--- src/rtl/rf_write_arbiter_if.sv ---
// Register-file write port bundle: two writeback requesters in, one register-file
// write port and the clear-in-progress flag out.
interface rf_write_arbiter_if #(
   parameter int DATA_W = 32,
   parameter int ADDR_W = 5
);
   logic              req0_valid;
   logic [ADDR_W-1:0] req0_addr;
   logic [DATA_W-1:0] req0_data;
   logic              req0_ready;
   logic              req1_valid;
   logic [ADDR_W-1:0] req1_addr;
   logic [DATA_W-1:0] req1_data;
   logic              req1_ready;
   logic              RegWrite;
   logic [ADDR_W-1:0] waddr;
   logic [DATA_W-1:0] wdata;
   logic              busy;

   modport master (
      output req0_valid, req0_addr, req0_data,
      output req1_valid, req1_addr, req1_data,
      input  req0_ready, req1_ready,
      input  RegWrite, waddr, wdata, busy
   );

   modport slave (
      input  req0_valid, req0_addr, req0_data,
      input  req1_valid, req1_addr, req1_data,
      output req0_ready, req1_ready,
      output RegWrite, waddr, wdata, busy
   );
endinterface

--- src/rtl/rf_write_arbiter.sv ---
// Round-robin arbiter merging ALU and load writebacks onto one register-file write port.
// Define RF_CLEAR_ON_RESET_EN to zero registers 1..2**ADDR_W-1 after every reset.
module rf_write_arbiter #(
   parameter int DATA_W = 32,
   parameter int ADDR_W = 5
) (
   input logic              clk,
   input logic              rst,
   rf_write_arbiter_if.slave bus
);
   localparam logic [ADDR_W-1:0] ADDR_ONE = {{(ADDR_W-1){1'b0}}, 1'b1};

   logic              in_clear;
   logic [ADDR_W-1:0] clr_addr;

`ifdef RF_CLEAR_ON_RESET_EN
   typedef enum logic {ST_CLEAR, ST_RUN} state_t;

   state_t            state_reg, state_next;
   logic [ADDR_W-1:0] clr_cnt_reg, clr_cnt_next;

   always_ff @(posedge clk or posedge rst) begin
      if (rst) begin
         state_reg   <= ST_CLEAR;
         clr_cnt_reg <= ADDR_ONE;
      end else begin
         state_reg   <= state_next;
         clr_cnt_reg <= clr_cnt_next;
      end
   end

   always_comb begin
      state_next   = state_reg;
      clr_cnt_next = clr_cnt_reg;
      if (state_reg == ST_CLEAR) begin
         clr_cnt_next = clr_cnt_reg + ADDR_ONE;
         if (&clr_cnt_reg) begin
            state_next = ST_RUN;
         end
      end
   end

   assign in_clear = (state_reg == ST_CLEAR);
   assign clr_addr = clr_cnt_reg;
`else
   assign in_clear = 1'b0;
   assign clr_addr = '0;
`endif

   // last_grant_reg = 1 means requester 1 won the most recent transfer
   logic              last_grant_reg, last_grant_next;
   logic              wr_en_reg, wr_en_next;
   logic [ADDR_W-1:0] waddr_reg, waddr_next;
   logic [DATA_W-1:0] wdata_reg, wdata_next;
   logic              run_ok, grant1, ready0, ready1, accept, clearing;
   logic [ADDR_W-1:0] sel_addr;
   logic [DATA_W-1:0] sel_data;

   always_comb begin
      run_ok          = !rst && !in_clear;
      grant1          = bus.req1_valid && (!bus.req0_valid || !last_grant_reg);
      ready0          = run_ok && bus.req0_valid && !grant1;
      ready1          = run_ok && grant1;
      accept          = ready0 || ready1;
      sel_addr        = grant1 ? bus.req1_addr : bus.req0_addr;
      sel_data        = grant1 ? bus.req1_data : bus.req0_data;
      last_grant_next = accept ? grant1 : last_grant_reg;
      // x0 is hardwired: the transfer completes but nothing is written
      wr_en_next      = accept && (sel_addr != '0);
      waddr_next      = accept ? sel_addr : waddr_reg;
      wdata_next      = accept ? sel_data : wdata_reg;
   end

   always_ff @(posedge clk or posedge rst) begin
      if (rst) begin
         last_grant_reg <= 1'b1;
         wr_en_reg      <= 1'b0;
         waddr_reg      <= '0;
         wdata_reg      <= '0;
      end else begin
         last_grant_reg <= last_grant_next;
         wr_en_reg      <= wr_en_next;
         waddr_reg      <= waddr_next;
         wdata_reg      <= wdata_next;
      end
   end

   // Clear writes are driven straight from the counter so they line up with busy
   assign clearing       = in_clear && !rst;
   assign bus.req0_ready = ready0;
   assign bus.req1_ready = ready1;
   assign bus.RegWrite   = clearing ? 1'b1 : wr_en_reg;
   assign bus.waddr      = clearing ? clr_addr : waddr_reg;
   assign bus.wdata      = clearing ? '0 : wdata_reg;
   assign bus.busy       = in_clear;
endmodule

--- src/flat_wrapper.sv ---
// flat-port wrapper written by rule: the top's interface ports become plain ports
module rf_write_arbiter_flat 
#(
   parameter int DATA_W = 32,
   parameter int ADDR_W = 5
)
  (clk, rst, bus_req0_valid, bus_req0_addr, bus_req0_data, bus_req1_valid, bus_req1_addr, bus_req1_data, bus_req0_ready, bus_req1_ready, bus_RegWrite, bus_waddr, bus_wdata, bus_busy);
  rf_write_arbiter_if #(.DATA_W(DATA_W), .ADDR_W(ADDR_W)) bus_i ();
  input logic clk;
  input logic rst;
  input wire logic [$bits(bus_i.req0_valid)-1:0] bus_req0_valid;
  input wire logic [$bits(bus_i.req0_addr)-1:0] bus_req0_addr;
  input wire logic [$bits(bus_i.req0_data)-1:0] bus_req0_data;
  input wire logic [$bits(bus_i.req1_valid)-1:0] bus_req1_valid;
  input wire logic [$bits(bus_i.req1_addr)-1:0] bus_req1_addr;
  input wire logic [$bits(bus_i.req1_data)-1:0] bus_req1_data;
  output wire logic [$bits(bus_i.req0_ready)-1:0] bus_req0_ready;
  output wire logic [$bits(bus_i.req1_ready)-1:0] bus_req1_ready;
  output wire logic [$bits(bus_i.RegWrite)-1:0] bus_RegWrite;
  output wire logic [$bits(bus_i.waddr)-1:0] bus_waddr;
  output wire logic [$bits(bus_i.wdata)-1:0] bus_wdata;
  output wire logic [$bits(bus_i.busy)-1:0] bus_busy;
  assign bus_i.req0_valid = bus_req0_valid;
  assign bus_i.req0_addr = bus_req0_addr;
  assign bus_i.req0_data = bus_req0_data;
  assign bus_i.req1_valid = bus_req1_valid;
  assign bus_i.req1_addr = bus_req1_addr;
  assign bus_i.req1_data = bus_req1_data;
  assign bus_req0_ready = bus_i.req0_ready;
  assign bus_req1_ready = bus_i.req1_ready;
  assign bus_RegWrite = bus_i.RegWrite;
  assign bus_waddr = bus_i.waddr;
  assign bus_wdata = bus_i.wdata;
  assign bus_busy = bus_i.busy;
  rf_write_arbiter #(.DATA_W(DATA_W), .ADDR_W(ADDR_W)) u_core (.clk(clk), .rst(rst), .bus(bus_i));
endmodule
--- config.mk ---
export PLATFORM = ihp-sg13g2
export DESIGN_NAME = rf_write_arbiter_flat
export DESIGN_NICKNAME = d
export VERILOG_FILES = /design/src/rtl/rf_write_arbiter_if.sv /design/src/rtl/rf_write_arbiter.sv /design/src/flat_wrapper.sv
export SDC_FILE = /design/constraint.sdc
export NUM_CORES = 1
export LEC_CHECK = 0
export BUFFER_PORTS_ARGS = -buffer_cell sg13g2_buf_2
export CORE_AREA = 17 17 111 114
export DETAILED_ROUTE_END_ITERATION = 7
export DIE_AREA = 0 0 128 131
export PLACE_DENSITY = 0.9
export SLEW_MARGIN = 0
export SYNTH_ARGS = -nofsm -noshare
export SYNTH_HDL_FRONTEND = slang
export SYNTH_SLANG_ARGS = --single-unit
--- constraint.sdc ---
create_clock -name clk -period 1.53 [get_ports clk]
set_input_delay 0.153 -clock clk [delete_from_list [all_inputs] [get_ports clk]]
set_output_delay 0.153 -clock clk [all_outputs]
set_load 0.01 [all_outputs]
==> results of run 1 <==
[worst max-delay path by stage]
| stage | end | cells after the start | from | slack (ps) |
|---|---|---|---|---|
| 2_1_floorplan | bus_req0_ready | 5 | rst | 120 |
| 3_3_place_gp | u_core.wdata_reg[15]$_DFFE_PP0P_ | 6 | bus_req1_valid | 440 |
| 3_5_place_dp | u_core.wdata_reg[9]$_DFFE_PP0P_ | 6 | bus_req0_valid | 380 |
| 4_1_cts | bus_req0_ready | 5 | u_core.last_grant_reg$_DFFE_PP1P_ | 240 |
| 5_1_grt | bus_req0_ready | 5 | u_core.last_grant_reg$_DFFE_PP1P_ | 130 |
| 6_report | bus_req0_ready | 5 | u_core.last_grant_reg$_DFFE_PP1P_ | 240 |
[power by group]
part	internal (mW)	switching (mW)
Sequential	1.52	0.0479
Clock	0.217	0.228
Combinational	0.244	0.294
[kinds of logic (layout without fill, tap and decap cells)]
logic type      Yosys count  in the layout  synth area share (%)
other cells               1              1                 0.173
simple gates             47             47                  10.2
flops                    39             39                  45.4
compound gates          115            115                  31.3
buf+inv                  72            220                  12.9
[cells in the final DEF (no fill, tap or decap), drive strengths merged]
cell type	Yosys	routed
nor2	1	1
buf	32	179
a22oi	37	37
tielo	1	1
inv	40	41
nand2	2	2
nand2b	1	1
nor2b	3	3
and2	37	37
a221oi	38	38
dfrbpq	39	39
nor4	2	2
nor3	1	1
o21ai	40	40
[tightest hold or removal path, delay by kind of cell]
family,cells,cell delay (ps)
AOI/OAI and AO/OA,2,90
buffers and inverters,1,60
[per-layer routing]
metal	global-route usage [%]	routed length (um)
Metal2	23.1	5970
Metal4	0	292
Metal5	0	0
Metal3	14.0	4970
[per-stage QoR]
| stage | instance area, sq um | total power [mW] | instances | setup slack [ps] | utilization (%) |
|---|---|---|---|---|---|
| global placement | 5340 | 2.10 | 412 | 440 | 60.4 |
| global route | 5480 | 2.66 | 422 | 130 | 61.9 |
| detailed placement | 5340 | 2.12 | 412 | 380 | 60.4 |
| floorplan | 4210 | 1.86 | 274 | 121 | - |
| finish | 5480 | 2.55 | 422 | 244 | 61.9 |
| CTS | 5480 | 2.56 | 422 | 236 | 61.9 |
[final cells by class]
cell class | count | area (sq um)
inverter | 40 | 221
clock inverter | 1 | 5.44
fill | 482 | 3370
tie | 1 | 7.26
timing repair buffer | 170 | 1460
sequential | 39 | 1910
clock buffer | 9 | 131
multi-input combinational | 162 | 1750
==> flow_metrics.env, run 1 <==
export IMPL_status="completed"
export IMPL_synth_avg_cell_area_sq_um=15.3
export IMPL_vias=2584
export IMPL_drv_fanout=0
export IMPL_cts_htree_levels=3
export IMPL_overflow=0
export IMPL_rsz0062_at_grt="no"
export IMPL_initial_core_util_pct=47.5
export IMPL_gp_congestion=0.547
export IMPL_synth_top_cells_by_area="dfrbpq_1, a221oi_1, a22oi_1, o21ai_1, and2_1"
export IMPL_cts_tree="built"
export IMPL_cts_setup_buffers=0
export IMPL_synth_top_area_share_pct=45.4
export IMPL_r2r_slack_ps=400
export IMPL_finalWirelength_mm=11.2
export IMPL_largest_reg_flops=32
export IMPL_synth_seq_cells=39
export IMPL_crit_required_ps=1380
export IMPL_synth_cell_types=19
export IMPL_synth_fp_nets=352
export IMPL_ios=119
export IMPL_drt_iter0_markers=162
export IMPL_worstPathArrival_ps=1130
export IMPL_finalCritPeriodShare_pct=84.1
export IMPL_drive_above_1_share_pct=32.0
export IMPL_yosys_warnings=1
export IMPL_end_kind="output port"
export IMPL_syn_to_final_growth_pct=30.2
export IMPL_fmaxAchievable_mhz=777
export IMPL_grt_antenna_before_repair=0
export IMPL_drc=0
export IMPL_core_area_sq_um=8850
export IMPL_period_needed_ps=1290
export IMPL_cts_inserted_buffers=9
export IMPL_portBuffers=117
export IMPL_synth_area_sq_um=4210
export IMPL_crit_fanout=8
export IMPL_p_leak_nw=243
export IMPL_via_per_inst=6.12
export IMPL_hold_viol_final=0
export IMPL_cp_cell_sequence="nand2b_1 > buf_2 > nand2_1 > nor2b_1 > buf_2"
export IMPL_cp_slowest_cell="dfrbpq_1"
export IMPL_maxCapViolations=0
export IMPL_hp_start="bus_req0_data[20]"
export IMPL_ctsResizeCount=0
export IMPL_grt_pass1_wl_mm=17.1
export IMPL_clock_path_buffers=2
export IMPL_dieHeight_um=131
export IMPL_synthTopCellsByCount="o21ai_1, dfrbpq_1, a221oi_1, inv_1"
export IMPL_worst_pin_slew_ps=236
export IMPL_reg2reg_from="u_core.last_grant_reg$_DFFE_PP1P_"
export IMPL_antenna_left=0
export IMPL_clock_skew_ps=5.43
export IMPL_grt_pass1_vias=2642
export IMPL_start_kind="flop"
export IMPL_grt_use_total_pct=9.04
export IMPL_clock_latency_ps=230
export IMPL_cts_num_sinks=39
export IMPL_path_buf_inv=2
export IMPL_fp_dieArea_sq_um=16800
export IMPL_setup_viol=0
export IMPL_dpl_hpwl_mm=9.33
export IMPL_path_clk_slew_ps=40
export IMPL_antenna_cells=0
export IMPL_hold_class="in -> reg"
export IMPL_synthFlopType="dfrbpq_1"
export IMPL_root_buffer="buf_4"
export IMPL_maxSlewViolCount=0
export IMPL_ctsHoldBuffers=0
export IMPL_ir_drop_uv=5190
export IMPL_fin_tns_setup_ps=0
export IMPL_syn_inst=274
export IMPL_p_per_area_nw_per_um2=466
export IMPL_r2r_end="u_core.wdata_reg[9]$_DFFE_PP0P_"
export IMPL_ys_seq_area_share_pct=45.4
export IMPL_die_width_um=128
export IMPL_grt_max_degree=9
export IMPL_fin_hold_ws_ps=107
export IMPL_whs_path_depth=3
export IMPL_num_rows=25
export IMPL_path_class="reg -> out"
export IMPL_reg2reg_depth=5
export IMPL_worstHoldEndpoint="u_core.wdata_reg[20]$_DFFE_PP0P_"
export IMPL_taps=0
export IMPL_synth_most_common_cell="o21ai_1"
export IMPL_slew_headroom_pct=90.6
export IMPL_wl_per_cell_um=26.6
export IMPL_crit_family="simple AND/OR/NAND/NOR gates"
export IMPL_finish_net_count=501
export IMPL_cpPeakStageDelay_ps=210
export IMPL_worst_path_most_repeated_cell="buf_2"
export IMPL_dr_pass1_iters=4
export IMPL_synth_top_area_cell="dfrbpq_1"
No activity file was read; power rests on OpenSTA's default activity.
==> run 2: changes to the inputs <==
--- a/config.mk
+++ b/config.mk
@@ -5,11 +5,12 @@
 export SDC_FILE = /design/constraint.sdc
 export NUM_CORES = 1
 export LEC_CHECK = 0
+export ABC_AREA = 1
 export BUFFER_PORTS_ARGS = -buffer_cell sg13g2_buf_2
-export CORE_AREA = 17 17 111 114
+export CORE_AREA = 17 17 109 112
 export DETAILED_ROUTE_END_ITERATION = 7
-export DIE_AREA = 0 0 128 131
-export PLACE_DENSITY = 0.9
+export DIE_AREA = 0 0 126 129
+export PLACE_DENSITY = 0.89
 export SLEW_MARGIN = 0
 export SYNTH_ARGS = -nofsm -noshare
 export SYNTH_HDL_FRONTEND = slang
==> constraint.sdc (replaced) <==
create_clock -name clk -period 1.2 [get_ports clk]
set_input_delay 0.12 -clock clk [delete_from_list [all_inputs] [get_ports clk]]
set_output_delay 0.12 -clock clk [all_outputs]
set_load 0.01 [all_outputs]
==> flow_metrics.env, run 2 <==
export IMPL_status="completed"
export IMPL_path_class="reg -> reg"
export IMPL_cp_cell_sequence="inv_4 > nand2_2 > nand2_2 > buf_2 > buf_1 > nand2b_1 > o21ai_1 > a21oi_1"
export IMPL_synth_avg_cell_area_sq_um=17.3
export IMPL_crit_path_start="u_core.last_grant_reg$_DFFE_PP1P_"
export IMPL_start_kind="flop"
export IMPL_cpPeakStageDelay_ps=190
export IMPL_multi_input_area_sq_um=1490
export IMPL_ys_seq_area_share_pct=48.7
export IMPL_final_cell_mix="buf_2, dfrbpq_1, nor2_1"
export IMPL_finish_net_count=447
export IMPL_ir_drop_uv=4200
export IMPL_synthFlopType="dfrbpq_1"
export IMPL_finalCritPeriodShare_pct=90.3
export IMPL_cts_htree_levels=3
export IMPL_dpl_cell_area_sq_um=4810
export IMPL_p_leak_nw=247
export IMPL_yosys_warnings=1
export IMPL_r2r_end="u_core.wdata_reg[25]$_DFFE_PP0P_"
export IMPL_wl_metal4_um=56
export IMPL_maxSlewViolCount=0
export IMPL_cts_setup_buffers=0
export IMPL_final_core_util_pct=59.4
export IMPL_overflow=0
export IMPL_ctsHoldBuffers=0
export IMPL_dpl_hpwl_mm=7.30
export IMPL_crit_required_ps=1300
export IMPL_num_rows=24
export IMPL_synth_fp_nets=304
export IMPL_syn_inst=226
export IMPL_final_fill_count=433
export IMPL_cts_num_sinks=39
export IMPL_drive_above_1_share_pct=41.0
export IMPL_synth_seq_cells=39
export IMPL_ios=119
export IMPL_drv_fanout=0
export IMPL_layout_commonest_cell="buf_2"
export IMPL_gp_congestion=0.560
export IMPL_synth_most_common_cell="dfrbpq_1"
export IMPL_reg2reg_from="u_core.last_grant_reg$_DFFE_PP1P_"
export IMPL_post_route_worst_setup_slack_ps=117
export IMPL_pre_cts_slack_ps=131
export IMPL_cts_tree="built"
export IMPL_clock_skew_ps=4.67
export IMPL_finalWirelength_mm=8.64
export IMPL_dieHeight_um=129
export IMPL_grt_use_total_pct=7.38
export IMPL_cts_inserted_buffers=9
export IMPL_die_width_um=126
export IMPL_final_area_sq_um=4940
export IMPL_grt_pass1_vias=2006
export IMPL_grt_antenna_before_repair=0
export IMPL_drc=0
export IMPL_end_kind="flop"
export IMPL_root_buffer="buf_4"
export IMPL_grt_max_degree=9
export IMPL_grt_pass1_wl_mm=13.0
export IMPL_rsz0062_at_grt="no"
export IMPL_taps=0
export IMPL_syn_to_final_growth_pct=26.1
export IMPL_clock_latency_ps=220
export IMPL_core_area_sq_um=8320
export IMPL_initial_core_util_pct=47.1
export IMPL_worstPathArrival_ps=1180
export IMPL_setup_viol=0
export IMPL_maxCapViolations=0
export IMPL_period_needed_ps=1080
export IMPL_via_per_inst=5.21
export IMPL_p_per_area_nw_per_um2=658
export IMPL_r2r_slack_ps=120
export IMPL_fin_tns_setup_ps=0
export IMPL_worst_path_most_repeated_cell="nand2_2"
export IMPL_drt_iter0_markers=65
export IMPL_dr_wl_metal3_mm=3.65
export IMPL_hold_class="in -> async"
export IMPL_largest_reg_flops=32
export IMPL_wl_per_cell_um=23.5
export IMPL_synth_cell_types=18
export IMPL_clock_path_buffers=2
export IMPL_path_clk_slew_ps=40
export IMPL_synth_top_area_share_pct=48.7
export IMPL_slew_headroom_pct=91.3
export IMPL_vias=1919
export IMPL_crit_fanout=8
export IMPL_synth_top_cells_by_area="dfrbpq_1, a21oi_1, o21ai_1, nor2_1, buf_8"
export IMPL_portBuffers=117
export IMPL_ctsResizeCount=0
export IMPL_synth_top_area_cell="dfrbpq_1"
export IMPL_fmaxAchievable_mhz=923
export IMPL_antenna_cells=0
export IMPL_cp_slowest_cell="dfrbpq_1"
export IMPL_dr_pass1_iters=4
export IMPL_drt_metal2_wl_mm=4.93
export IMPL_fp_dieArea_sq_um=16300
export IMPL_regArea_sq_um=1910
export IMPL_synth_area_sq_um=3920
export IMPL_reg2reg_depth=8
export IMPL_worst_pin_slew_ps=217
export IMPL_hold_viol_final=0
export IMPL_fin_hold_ws_ps=123
export IMPL_synthTopCellsByCount="dfrbpq_1, nor2_1, a21oi_1"
export IMPL_antenna_left=0
[run 2: cell types whose count changed after synthesis, moves of 9 or more]
cell      change
a221oi_1     -38
a22oi_1      -37
and2_1       -37
a21oi_1      +36
nor2_1       +36
inv_1        -32
nand2b_1     +22
buf_1        -14
nand2b_2     +12
buf_8         +9
[run 2: kinds of logic (layout without fill, tap and decap cells)]
kind of cell / after synthesis / count (layout) / synth area share [%]
DFF: 39 / 39 / 48.7
and+or+nand+nor: 92 / 92 / 21.0
other: 1 / 1 / 0.185
buffers and inverters: 23 / 165 / 13.1
muxes: 2 / 2 / 0.925
AOI/OAI and AO/OA: 69 / 69 / 16.1
[run 2: metal layers]
| metal | share of wire (%) | track usage (%) |
|---|---|---|
| Metal2 | 57 | 19.2 |
| Metal3 | 42 | 11.4 |
| Metal5 | 0 | 0 |
| Metal4 | 0.65 | 0 |
[run 2: worst max path at each step]
stage	endpoint	slack, ps	depth (start not counted)
finish	u_core.wdata_reg[25]$_DFFE_PP0P_	120	8
global route	u_core.wdata_reg[25]$_DFFE_PP0P_	30	8
CTS	u_core.wdata_reg[25]$_DFFE_PP0P_	120	8
detailed placement	u_core.wdata_reg[25]$_DFFE_PP0P_	130	8
global placement	u_core.wdata_reg[20]$_DFFE_PP0P_	190	8
floorplan	u_core.waddr_reg[4]$_DFFE_PP0P_	140	7
[run 2: layout make-up]
class	count	share of cell area [%]
clock buffers	9	2.64
clock inverters	1	0.110
inverters	7	0.917
multi-input cells	163	30.1
flip-flops and latches	39	38.6
tie cells	1	0.147
repair buffers	148	27.4
[run 2: critical path, delay by kind of cell (launching register included)]
| family | cells | cell delay (ps) |
|---|---|---|
| AOI/OAI and AO/OA | 2 | 140 |
| buffers and inverters | 3 | 360 |
| DFF | 1 | 190 |
| and+or+nand+nor | 3 | 260 |
[run 2: through the flow]
stage               cells  power [mW]
floorplan             226        2.46
global placement      358        2.70
detailed placement    358        2.73
CTS                   368        3.28
global route          368        3.41
finish                368        3.25
[run 2: power by group]
part	switching (mW)	total (mW)	internal [mW]
combinational	0.328	0.655	0.327
clock	0.273	0.550	0.277
sequential	0.0725	2.05	1.98
total	0.673	3.25	2.58
==> run 3: changes to the inputs <==
--- a/config.mk
+++ b/config.mk
@@ -7,9 +7,9 @@
 export LEC_CHECK = 0
 export ABC_AREA = 1
 export BUFFER_PORTS_ARGS = -buffer_cell sg13g2_buf_2
-export CORE_AREA = 17 17 109 112
+export CORE_AREA = 17 17 101 121
 export DETAILED_ROUTE_END_ITERATION = 7
-export DIE_AREA = 0 0 126 129
+export DIE_AREA = 0 0 118 138
 export PLACE_DENSITY = 0.89
 export SLEW_MARGIN = 0
 export SYNTH_ARGS = -nofsm -noshare
==> flow_metrics.env, run 3 (synthesized netlist as in run 2, its figures left out) <==
export IMPL_drv_fanout=0
export IMPL_period_needed_ps=1050
export IMPL_cts_htree_levels=3
export IMPL_power_frac_comb_pct=19.9
export IMPL_cts_tree="built"
export IMPL_fmaxAchievable_mhz=951
export IMPL_layout_commonest_cell="buf_2"
export IMPL_die_width_um=118
export IMPL_worst_pin_slew_ps=219
export IMPL_dieHeight_um=138
export IMPL_seqPwrFrac_pct=62.9
export IMPL_finalCritPeriodShare_pct=87.6
export IMPL_taps=0
export IMPL_finish_net_count=450
export IMPL_hold_class="in -> reg"
export IMPL_crit_fanout=8
export IMPL_clock_latency_ps=230
export IMPL_fp_dieArea_sq_um=16300
export IMPL_antenna_cells=0
export IMPL_ir_drop_uv=6260
export IMPL_finalWirelength_mm=8.64
export IMPL_cts_inserted_buffers=9
export IMPL_maxSlewViolCount=0
export IMPL_grt_antenna_before_repair=0
export IMPL_p_per_area_nw_per_um2=659
export IMPL_dpl_cell_area_sq_um=4810
export IMPL_dpl_hpwl_mm=7.26
export IMPL_crit_required_ps=1300
export IMPL_worstPathArrival_ps=1150
export IMPL_ios=119
export IMPL_cts_num_sinks=39
export IMPL_vias=1900
export IMPL_fin_tns_setup_ps=0
export IMPL_portBuffers=117
export IMPL_path_clk_slew_ps=40
export IMPL_wl_metal4_um=112
export IMPL_initial_core_util_pct=46.0
export IMPL_drive_above_1_share_pct=41.8
export IMPL_syn_to_final_growth_pct=26.1
export IMPL_via_per_inst=5.12
export IMPL_num_rows=27
export IMPL_grt_pass1_wl_mm=13.1
export IMPL_p_leak_nw=256
export IMPL_ctsResizeCount=0
export IMPL_dr_pass1_iters=4
export IMPL_end_kind="flop"
export IMPL_drt_iter0_markers=70
export IMPL_path_class="reg -> reg"
export IMPL_clock_path_buffers=2
export IMPL_maxCapViolations=0
export IMPL_drt_metal2_wl_mm=5.07
export IMPL_clkPwrFrac_pct=17.2
export IMPL_drc=0
export IMPL_final_cell_mix="buf_2, dfrbpq_1, nor2_1"
export IMPL_final_area_sq_um=4940
export IMPL_overflow=0
export IMPL_sw_frac_of_total_pct=20.9
export IMPL_largest_reg_flops=32
export IMPL_wl_per_cell_um=23.3
export IMPL_p_sw_uw=682
export IMPL_cts_setup_buffers=0
export IMPL_clock_skew_ps=2.77
export IMPL_hold_viol_final=0
export IMPL_internal_power_mw=2.58
export IMPL_setup_viol=0
export IMPL_gp_congestion=0.559
export IMPL_dr_wl_metal3_mm=3.46
export IMPL_slew_headroom_pct=91.3
export IMPL_start_kind="flop"
export IMPL_grt_max_degree=9
export IMPL_core_area_sq_um=8520
export IMPL_grt_pass1_vias=1972
export IMPL_root_buffer="buf_4"
export IMPL_antenna_left=0
export IMPL_grt_use_total_pct=7.50
export IMPL_ctsHoldBuffers=0
export IMPL_status="completed"
export IMPL_rsz0062_at_grt="no"
run 3: stage by stage:
step / util, % / std cells / power [mW] / setup slack [ps] / hold WS [ps]
6_report: 58.0 / 371 / 3.26 / 148 / 116
5_1_grt: 58.0 / 371 / 3.42 / 28.9 / 96.3
4_1_cts: 58.0 / 371 / 3.29 / 85.7 / 107
3_5_place_dp: 56.4 / 361 / 2.72 / 81.7 / 293
3_3_place_gp: 56.3 / 360 / 2.70 / 202 / 290
2_1_floorplan: - / 226 / 2.46 / 136 / 269
run 3: final timing paths:
| path | startpoint | to | slack [ps] | depth (start not counted) |
|---|---|---|---|---|
| min in group asynchronous | rst | u_core.last_grant_reg$_DFFE_PP1P_ | 280 | 3 |
| hold / removal | bus_req1_data[14] | u_core.wdata_reg[14]$_DFFE_PP0P_ | 120 | 3 |
| setup / recovery | u_core.last_grant_reg$_DFFE_PP1P_ | u_core.wdata_reg[26]$_DFFE_PP0P_ | 150 | 9 |
| max in group asynchronous | rst | u_core.wdata_reg[24]$_DFFE_PP0P_ | 480 | 5 |
| hold reg to reg | u_core.wdata_reg[10]$_DFFE_PP0P_ | u_core.wdata_reg[10]$_DFFE_PP0P_ | 300 | 2 |
| setup reg to reg | u_core.last_grant_reg$_DFFE_PP1P_ | u_core.wdata_reg[26]$_DFFE_PP0P_ | 150 | 9 |
run 3: metal layers:
metal	vias up	part of all wire, %	track usage, %
Metal5	-	0	0
Metal4	0	1.3	0
Metal3	19	40	10.5
Metal2	814	59	20.8
Metal1	1067	-	-
run 3: area by class of cell:
cell class,count,area [sq um]
fillers,485,3580
clock buffers,9,131
repair buffers,151,1360
clock inverters,1,5.44
flip-flops and latches,39,1910
tie cells,1,7.26
inverters,7,45.4
multi-input cells,163,1490
run 3: worst max-delay path, stage by stage (launching register included):
cell and delay, ps:
dfrbpq_1 200, inv_4 40, a21oi_2 100, nand2_2 80
nand2_2 110, buf_8 110, buf_2 70, buf_2 110
nor2_1 50, a21oi_1 60
run 3: power groups by stage:
stage / clock network [mW] / registers [mW] / logic (mW)
after floorplan: 0 / 2.10 / 0.367
after global placement: 0 / 2.06 / 0.635
after detailed placement: 0 / 2.07 / 0.658
after CTS: 0.582 / 2.05 / 0.659
after global routing: 0.632 / 2.07 / 0.723
final: 0.562 / 2.05 / 0.649
